## config.mk

```make
export PLATFORM = ihp-sg13g2
export DESIGN_NAME = audio_sample_pacer
export DESIGN_NICKNAME = d
export VERILOG_FILES = /design/src/rtl/audio_sample_pacer.sv
export SDC_FILE = /design/constraint.sdc
export NUM_CORES = 1
export LEC_CHECK = 0
export ABC_AREA = 1
export BUFFER_PORTS_ARGS = -buffer_cell sg13g2_buf_2
export CAP_MARGIN = 40
export CORE_MARGIN = 35
export CORE_UTILIZATION = 55
export CTS_BUF_LIST = sg13g2_buf_16
export CTS_CLUSTER_DIAMETER = 40
export DETAILED_ROUTE_END_ITERATION = 6
export MAX_ROUTING_LAYER = Metal4
export PLACE_DENSITY_LB_ADDON = 0.3
export SETUP_SLACK_MARGIN = 0.05
export SYNTH_ARGS = -nofsm -noshare
export SYNTH_HDL_FRONTEND = slang
export SYNTH_SLANG_ARGS = --single-unit
```

## constraint.sdc

```tcl
create_clock -name clk -period 1.39 [get_ports clk]
set_clock_uncertainty 0.15 [all_clocks]
set_input_delay 0 -clock clk [delete_from_list [all_inputs] [get_ports clk]]
set_output_delay 0 -clock clk [all_outputs]
set_load 0.05 [all_outputs]
```

## src/rtl/audio_sample_pacer.sv

```systemverilog
`default_nettype none
// ---------------------------------------------------------------------------
// audio_sample_pacer: FIFO that paces bursty samples out at one per SAMPLE_DIV
// cycles. Optional macro AUDIO_PACER_UNDERRUN_MUTE_EN forces mid-scale on underrun.
// Revision: 1.0
// ---------------------------------------------------------------------------
module audio_sample_pacer #(
  parameter int DEPTH      = 16,
  parameter int SAMPLE_DIV = 12500
) (
  input  logic                     clk,
  input  logic                     reset,
  input  logic [7:0]               in_data,
  input  logic                     in_valid,
  output logic                     in_ready,
  output logic [7:0]               music_data,
  output logic                     sample_strobe,
  output logic                     underrun,
  output logic [$clog2(DEPTH):0]   fill_level
);

  localparam int AW = $clog2(DEPTH);
  localparam int CW = AW + 1;
  localparam int DW = $clog2(SAMPLE_DIV);
  localparam logic [CW-1:0] HALF     = CW'(DEPTH / 2);
  localparam logic [CW-1:0] FULL     = CW'(DEPTH);
  localparam logic [DW-1:0] DIV_LAST = DW'(SAMPLE_DIV - 1);

  typedef enum logic [0:0] {
    FILL = 1'b0,
    PLAY = 1'b1
  } state_t;

  state_t        state, state_next;
  logic [DW-1:0] div_cnt;
  logic [AW-1:0] wr_ptr, rd_ptr;
  logic [CW-1:0] count, count_next;
  logic [7:0]    mem [DEPTH];
  logic          tick, push, pop, empty_tick;

  assign tick       = (div_cnt == DIV_LAST);
  assign push       = in_valid && in_ready;
  assign fill_level = count;

  always_comb begin
    state_next = state;
    pop        = 1'b0;
    empty_tick = 1'b0;
    case (state)
      FILL: begin
        if (count >= HALF) state_next = PLAY;
      end
      PLAY: begin
        if (tick) begin
          if (count != '0) begin
            pop = 1'b1;
          end else begin
            empty_tick = 1'b1;
            state_next = FILL;
          end
        end
      end
      default: state_next = FILL;
    endcase
  end

  // push is blocked at full and pop at empty, so the counter never wraps
  always_comb begin
    count_next = count;
    case ({push, pop})
      2'b10:   count_next = count + CW'(1);
      2'b01:   count_next = count - CW'(1);
      default: count_next = count;
    endcase
  end

  always_ff @(posedge clk) begin
    if (!reset) begin
      state         <= FILL;
      div_cnt       <= '0;
      wr_ptr        <= '0;
      rd_ptr        <= '0;
      count         <= '0;
      in_ready      <= 1'b0;
      sample_strobe <= 1'b0;
      underrun      <= 1'b0;
      music_data    <= 8'h80;
    end else begin
      state         <= state_next;
      div_cnt       <= tick ? '0 : div_cnt + DW'(1);
      count         <= count_next;
      in_ready      <= (count_next < FULL);
      sample_strobe <= pop;
      underrun      <= empty_tick;
      if (push) wr_ptr <= wr_ptr + AW'(1);
      if (pop)  rd_ptr <= rd_ptr + AW'(1);
      if (pop) begin
        music_data <= mem[rd_ptr];
      end
`ifdef AUDIO_PACER_UNDERRUN_MUTE_EN
      else if (empty_tick) begin
        music_data <= 8'h80;
      end
`endif
    end
  end

  always_ff @(posedge clk) begin
    if (push) mem[wr_ptr] <= in_data;
  end

endmodule
`default_nettype wire

```

## ihp-sg13g2_excerpts/config.mk

```make
# Some lines of ihp-sg13g2/config.mk
# The design's config.mk overrides what is set with ?=.
export DONT_USE_CELLS += \
sg13g2_lgcp_1 \
sg13g2_sighold \
sg13g2_slgcp_1 \
sg13g2_dfrbp_2
export CORE_MARGIN ?= 17.5
export PLACE_DENSITY ?= 0.65
export MIN_ROUTING_LAYER    ?= Metal2
export MAX_ROUTING_LAYER    ?= Metal5
```

## ihp-sg13g2_excerpts/tech.lef

```lef
# Some lines of ihp-sg13g2/lef/sg13g2_tech.lef
LAYER Metal1
  TYPE ROUTING ;
  DIRECTION HORIZONTAL ;
  PITCH 0.42 ;
  WIDTH 0.16 ;
END Metal1
LAYER Metal2
  TYPE ROUTING ;
  DIRECTION VERTICAL ;
  PITCH 0.48 ;
  WIDTH 0.20 ;
END Metal2
LAYER Metal3
  TYPE ROUTING ;
  DIRECTION HORIZONTAL ;
  PITCH 0.42 ;
  WIDTH 0.20 ;
END Metal3
LAYER Metal4
  TYPE ROUTING ;
  DIRECTION VERTICAL ;
  PITCH 0.48 ;
  WIDTH 0.20 ;
END Metal4
LAYER Metal5
  TYPE ROUTING ;
  DIRECTION HORIZONTAL ;
  PITCH 0.42 ;
  WIDTH 0.20 ;
END Metal5
# Some lines of ihp-sg13g2/lef/sg13g2_stdcell.lef
SITE CoreSite
  CLASS CORE ;
  SIZE 0.48 BY 3.78 ;
END CoreSite
```

## ihp-sg13g2_excerpts/setRC.tcl

```tcl
# Some lines of ihp-sg13g2/setRC.tcl
# Resistance in kohm and capacitance in pF, per um of wire. Final timing uses extracted values instead.
set_layer_rc -layer Metal2 -resistance 2.53519E-03 -capacitance 1.69121E-04
set_layer_rc -layer Metal3 -resistance 1.54329E-03 -capacitance 1.82832E-04
set_layer_rc -layer Metal4 -resistance 6.31424E-04 -capacitance 1.66454E-04
set_layer_rc -layer Metal5 -resistance 6.84051E-04 -capacitance 8.57431E-05
set_wire_rc -signal -resistance 2.07259E-03 -capacitance 1.73072E-04
set_wire_rc -clock -resistance 2.48603E-03 -capacitance 1.44812E-04
```

## ihp-sg13g2_excerpts/cells.lib

```liberty
/* Parts of the Liberty data used for synthesis and timing (excerpt, values as in the source). It
   holds, for a selection of cell families, the type with the most instances after synthesis. Some
   cells of the worst setup path after synthesis are included. Delay tables are given for some arcs
   of that path, cut to the rows and columns near its slews and loads. Further tables are examples,
   with their first few index points only. Everything else is left out. */
/* ihp-sg13g2/lib/sg13g2_stdcell_typ_1p20V_25C.lib */
library (sg13g2_stdcell_typ_1p20V_25C) {
  delay_model : table_lookup;
  capacitive_load_unit (1,pf);
  leakage_power_unit : "1pW";
  time_unit : "1ns";
  voltage_unit : "1V";
  nom_temperature : 25;
  nom_voltage : 1.2;
  operating_conditions (sg13g2_stdcell_typ_1p20V_25C) {
    process : 1;
    temperature : 25;
    voltage : 1.2;
  }
  power_lut_template (POWER_7x7ds1) {
    variable_1 : input_transition_time;
    variable_2 : total_output_net_capacitance;
  }
  lu_table_template (TIMING_DELAY_7x7ds1) {
    variable_1 : input_net_transition;
    variable_2 : total_output_net_capacitance;
  }
  power_lut_template (passive_POWER_7x1ds1) {
    variable_1 : input_transition_time;
  }
  cell (sg13g2_buf_2) {
    area : 9.072;
    pin (X) {
      direction : "output";
      function : "A";
      timing () {
        related_pin : "A";
        timing_sense : positive_unate;
        timing_type : combinational;
        cell_rise (TIMING_DELAY_7x7ds1) {
          index_1 ("0.0186, 0.0966, 0.174");
          index_2 ("0.001, 0.0468");
          values ( \
            "0.0560683, 0.126202", \
            "0.0935084, 0.164723", \
            "0.117733, 0.190429" \
          );
        }
      }
    }
    pin (A) {
      direction : "input";
      capacitance : 0.00261926;
    }
  }
  cell (sg13g2_dfrbpq_1) {
    area : 48.9888;
    cell_leakage_power : 510.516;
    pin (Q) {
      direction : "output";
      function : "IQ";
      timing () {
        related_pin : "CLK";
        timing_sense : non_unate;
        timing_type : rising_edge;
        cell_rise (TIMING_DELAY_7x7ds1) {
          index_1 ("0.0186, 0.0966, 0.174");
          index_2 ("0.039, 0.0648, 0.108");
          values ( \
            "0.264872, 0.336742, 0.456284", \
            "0.303134, 0.374646, 0.494267", \
            "0.328671, 0.400172, 0.519756" \
          );
        }
      }
    }
    pin (CLK) {
      direction : "input";
      capacitance : 0.00276968;
      internal_power () {
        rise_power (passive_POWER_7x1ds1) {
          index_1 ("0.0186, 0.0966");
          values ( \
            "0.0110468, 0.0106605" \
          );
        }
      }
    }
    pin (D) {
      direction : "input";
      capacitance : 0.00141962;
    }
    pin (RESET_B) {
      direction : "input";
      capacitance : 0.00508666;
    }
    ff (IQ,IQN) {
      clear : "RESET_B'";
      clocked_on : "CLK";
      next_state : "D";
    }
  }
  cell (sg13g2_nand2_1) {
    area : 7.2576;
    cell_leakage_power : 81.2456;
    pin (Y) {
      direction : "output";
      function : "!(A*B)";
    }
    pin (A) {
      direction : "input";
      capacitance : 0.00288593;
    }
    pin (B) {
      direction : "input";
      capacitance : 0.00297812;
    }
  }
  cell (sg13g2_nand3_1) {
    area : 9.072;
    pin (Y) {
      direction : "output";
      function : "!(A*B*C)";
      timing () {
        related_pin : "B";
        timing_sense : negative_unate;
        timing_type : combinational;
        cell_rise (TIMING_DELAY_7x7ds1) {
          index_1 ("0.0186, 0.0966, 0.174");
          index_2 ("0.001, 0.0234");
          values ( \
            "0.0295372, 0.0930953", \
            "0.057047, 0.136423", \
            "0.0721303, 0.171405" \
          );
        }
      }
    }
    pin (A) {
      direction : "input";
      capacitance : 0.00287977;
    }
    pin (B) {
      direction : "input";
      capacitance : 0.00300949;
    }
    pin (C) {
      direction : "input";
      capacitance : 0.00297917;
    }
  }
  cell (sg13g2_nor2_1) {
    area : 7.2576;
    cell_leakage_power : 82.9235;
    pin (Y) {
      direction : "output";
      function : "!(A+B)";
      timing () {
        related_pin : "B";
        timing_sense : negative_unate;
        timing_type : combinational;
        cell_rise (TIMING_DELAY_7x7ds1) {
          index_1 ("0.0186, 0.0966, 0.174");
          index_2 ("0.001, 0.0234");
          values ( \
            "0.0354437, 0.167884", \
            "0.0583183, 0.203188", \
            "0.0706742, 0.236449" \
          );
        }
      }
    }
    pin (A) {
      direction : "input";
      capacitance : 0.00304068;
    }
    pin (B) {
      direction : "input";
      capacitance : 0.00291906;
    }
  }
  cell (sg13g2_nor3_1) {
    area : 9.072;
    pin (Y) {
      direction : "output";
      function : "!(A+B+C)";
      timing () {
        related_pin : "C";
        timing_sense : negative_unate;
        timing_type : combinational;
        cell_rise (TIMING_DELAY_7x7ds1) {
          index_1 ("0.0186, 0.0966, 0.174");
          index_2 ("0.001, 0.0234");
          values ( \
            "0.05497, 0.255903", \
            "0.079928, 0.28532", \
            "0.0963977, 0.315647" \
          );
        }
      }
    }
    pin (A) {
      direction : "input";
      capacitance : 0.00301098;
    }
    pin (B) {
      direction : "input";
      capacitance : 0.00302226;
    }
    pin (C) {
      direction : "input";
      capacitance : 0.00289876;
    }
  }
  cell (sg13g2_o21ai_1) {
    area : 9.072;
    cell_leakage_power : 126.64;
    pin (Y) {
      direction : "output";
      function : "!((A1+A2)*B1)";
      internal_power () {
        related_pin : "B1";
        rise_power (POWER_7x7ds1) {
          index_1 ("0.0186, 0.0966, 0.174");
          index_2 ("0.001, 0.0234");
          values ( \
            "0.00172614, 0.00224959", \
            "0.00156982, 0.00200902", \
            "0.00172095, 0.00186158" \
          );
        }
      }
    }
    pin (A1) {
      direction : "input";
      capacitance : 0.00337155;
    }
    pin (A2) {
      direction : "input";
      capacitance : 0.0033406;
    }
    pin (B1) {
      direction : "input";
      capacitance : 0.00320963;
    }
  }
}
```

---- Cells and area after synthesis, for the excerpt's cell types ----
instances and area
  cell              count  total area (µm²)
  dfrbpq_1          167    8,181.1
  nand2_1           162    1,175.7
  o21ai_1           151    1,369.9
  nor2_1            66     479.0
  nand3_1           55     499.0
  nor3_1            29     263.1
  buf_2             8      72.6
  other types (21)  238    2,135.2
  all cells         876    14,175.6

---- Cell delays on the worst setup path before layout ----
No wires, ideal clock.
start of the path
  path type ............................... flip-flop to flip-flop
  launch clock arrival .................... 0.0000 ns
arc by arc
  cell      arc       transitions   slew at the input (ns)  output load (pF)  arc delay (ns)
  dfrbpq_1  CLK -> Q  rise -> rise  0.0000                  0.0707            0.3441
  nor2_1    A -> Y    rise -> fall  0.2927                  0.0029            0.0919
  nand3_1   B -> Y    fall -> rise  0.0648                  0.0027            0.0513
  buf_2     A -> X    rise -> rise  0.0418                  0.0183            0.0938
  nand4_1   D -> Y    rise -> fall  0.0493                  0.0026            0.1057
  buf_2     A -> X    fall -> fall  0.0762                  0.0148            0.1067
  nor2_1    B -> Y    fall -> rise  0.0373                  0.0116            0.1052
  nand4_1   A -> Y    rise -> fall  0.1154                  0.0026            0.1016
  nor2b_2   B_N -> Y  fall -> fall  0.0821                  0.0111            0.1134
  nor2_2    B -> Y    fall -> rise  0.0363                  0.0060            0.0516
  nor2_1    B -> Y    rise -> fall  0.0471                  0.0028            0.0347
  nor3_1    C -> Y    fall -> rise  0.0596                  0.0014            0.0718
at the end point
  data arrival time ....................... 1.2718 ns
  data required time ...................... 1.1098 ns
  path slack .............................. -0.1620 ns

==> impl_metrics.tcl <==
set metrics [dict create \
    status "finished with violations" \
    violations "fanout limit, setup timing" \
    antenna_found_initial 0 \
    clk_latency_ns 0.30 \
    portBuffers 26 \
    dieHeight_um 231 \
    fin_util_pct 80.7 \
    route.detailed.drc 0 \
    numClockSinks 167 \
    syn_inst 876 \
    endpoint_kind "register" \
    grt_use_metal3_pct 11.9 \
    finalWorstSetupSlack_ns -0.164 \
    fmax_mhz 643 \
    drive_gt1_share_pct 20.6 \
    track_usage_pct 10.7 \
    cts_buffer_depth 3 \
    path_class "register to register" \
    startpoint_type "register" \
    vdd_ir_drop_max_v 0.0117 \
    gr-usage-metal4_pct 0.214 \
    num_rows 41 \
    synth_comb_area_leader "simple AND/OR/NAND/NOR gates" \
    hpwl_mm 21.7 \
    synth_xor_area_share_pct 0.307 \
    drv_cap 0 \
    grt_pass1_vias 7266 \
    grt_max_degree 17 \
    yosysWarnings 1 \
    hold_end "music_data[6]" \
    synth_top_area_share_pct 57.7 \
    htree_levels 5 \
    stdcell_area_um2 20100 \
    synth-compound-area-share_pct 14.7 \
    reg2regPathDepth 11 \
    hold_path_class "input port to register" \
    reg2reg_from "div_cnt[6]" \
    top_usage_layer "Metal2" \
    detail-route-antenna-nets 0 \
    drtIter0Drc 597 \
    slew-limit-headroom_pct 89.1 \
    worstHoldPathCells 4 \
    initial_utilization_pct 57.1 \
    cts-root-buf "buf_16" \
    grt_overflow 0 \
    grtUsagemetal2_pct 19.8 \
    synth-simple-area-share_pct 22.6 \
    hold_start "reset" \
    cts_buffers 49 \
    reg2reg_slack_ns -0.16 \
    power_density_nw_per_um2 712 \
    synth_area_leaders "dfrbpq_1, o21ai_1, nand2_1" \
    wl_mm 34.2 \
    rr_endpoint "fill_level[3]" \
    nFillCells 849 \
    rsz0062_at_grt "true" \
    clk_pin_slew_worst_paths_ns 0.02 \
    die-width_um 231 \
    wl_metal2_mm 17.6 \
    n_antenna_cell 0 \
    nets 1281 \
    yosysUniqueCellTypes 28 \
    postSynthAreaPerCell_um2 16.2 \
    dieArea_um2 53200 \
    power.leakage_uw 0.489 \
    dr_wl_metal3_mm 13.5 \
    synth_seq_cells 167 \
    n_tap_cell 0 \
    pin_count 27 \
    ys_seq_area_share_pct 57.7 \
    fin_tns_setup_ns -1.22 \
    placedInstanceArea_um2 16600 \
    wire_per_inst_um 26.8 \
    tightest_slew_ns 0.273 \
    syn_area_um2 14200 \
    yosys.area.top_type "dfrbpq_1" \
    cp_data_required_time_ns 1.41 \
    min_period_ns 1.55 \
    hold_viol_final 0 \
    synthToLayoutAreaGrowth_pct 41.5 \
    core-area_um2 24800 \
    fin_crit_sh_pct 112 \
    worstSetupStartpoint "div_cnt[6]" \
    vias 7599 \
    synthMuxAreaShare_pct 0 \
    drt-pass1-iter-count 5 \
    cp.arrival_ns 1.57 \
    hold_ws_ns 0.116 \
    crit_fanout 4 \
    slew_viol_final 0 \
    wl_metal4_mm 3.13 \
    total_power_uw 14300 \
    via_per_inst 5.95 \
    gp_congestion 0.611 \
    cts_tree "done" \
    setup_viol 19 \
    drv_fanout 1 \
    grt_pass1_wl_mm 49.5 \
]
flip-flops by register name (all words and copies together), names as in the netlist, 4 cells and up:
signal and flops:
mem 128, div_cnt 14, music_data 8, fill_level 5, rd_ptr 4, wr_ptr 4
stage by stage:
stage               cells  setup WS (ns)
floorplan            1042         0.0187
global placement     1151        -0.0747
detailed placement   1151        -0.0763
CTS                  1251        -0.0344
global route         1277         -0.237
finish               1277         -0.164
layer usage:
layer	vias to the layer above	share of wire (%)
Metal4	0	9.2
Metal5	-	0
Metal3	453	39
Metal1	3714	-
Metal2	3432	51
report_power, final:
| part | switching, µW | internal (µW) |
|---|---|---|
| Sequential | 66.2 | 6740 |
| Combinational | 292 | 157 |
| Clock | 1900 | 5120 |
layout make-up:
class	count	area [µm²]	area share, %
clock buffer	49	2220	11.1
clock inverter	9	49.0	0.244
inverter	45	298	1.48
multi-input combinational	611	5580	27.8
sequential	167	8210	41.0
tie	167	1210	6.04
timing repair buffer	229	2480	12.4
worst max-delay path, cell delays in order, from the launching register on:
cell and delay [ns]:
dfrbpq_1 0.23, nand2_1 0.09, nor2_2 0.07, nand2_2 0.05, nor2_2 0.07, nand4_1 0.17
buf_1 0.11, buf_2 0.08, nor4_2 0.16, nor2_2 0.08, o21ai_1 0.12, a21oi_1 0.05
synthesized netlist by cell type, drive strengths merged:
master  count
nand3      55
and2        4
dfrbpq    167
a21oi      45
nor2       72
nand4       6
o21ai     151
tiehi       1
nand2     170
nor4        1
a221oi     14
nand2b     40
nor3       34
a22oi       9
nor2b       7
xnor2       3
inv        45
buf        52
cells in the final DEF, fill, tap and decap left out, drive strengths merged:
cell type and instances:
nand3 55, o21ai 151, nor4 1, nand4 6, nor2b 7, xnor2 3, dlygate4sd3 10, nor3 34
nand2 170, dfrbpq 167, nor2 72, a221oi 14, nand2b 40, and2 4, a22oi 9, buf 268
a21oi 45, inv 54, tiehi 167
repair_timing:
item | in CTS | in global routing
resized for setup | 76 | 57
pin swaps | 23 | 30
setup buffers | 33 | 32
setup endpoints to repair | 57 | 121
hold buffers | 10 | 0
hold endpoints to repair | 55 | 0
worst max-delay path by stage:
stage / end / depth (start not counted)
floorplan: div_cnt[13] / 11
global placement: music_data[1] / 10
global route: fill_level[3] / 12
CTS: div_cnt[13] / 12
finish: fill_level[3] / 11
detailed placement: music_data[1] / 10
cell families (layout without fill, tap and decap cells):
family	count (synthesis)	count (layout)
AND/OR/NAND/NOR	389	389
flip-flops	167	167
XOR/XNOR	3	3
buffers and inverters	97	332
other	1	167
AO/OA/AOI/OAI	219	219
No activity file was read; power rests on OpenSTA's default activity.
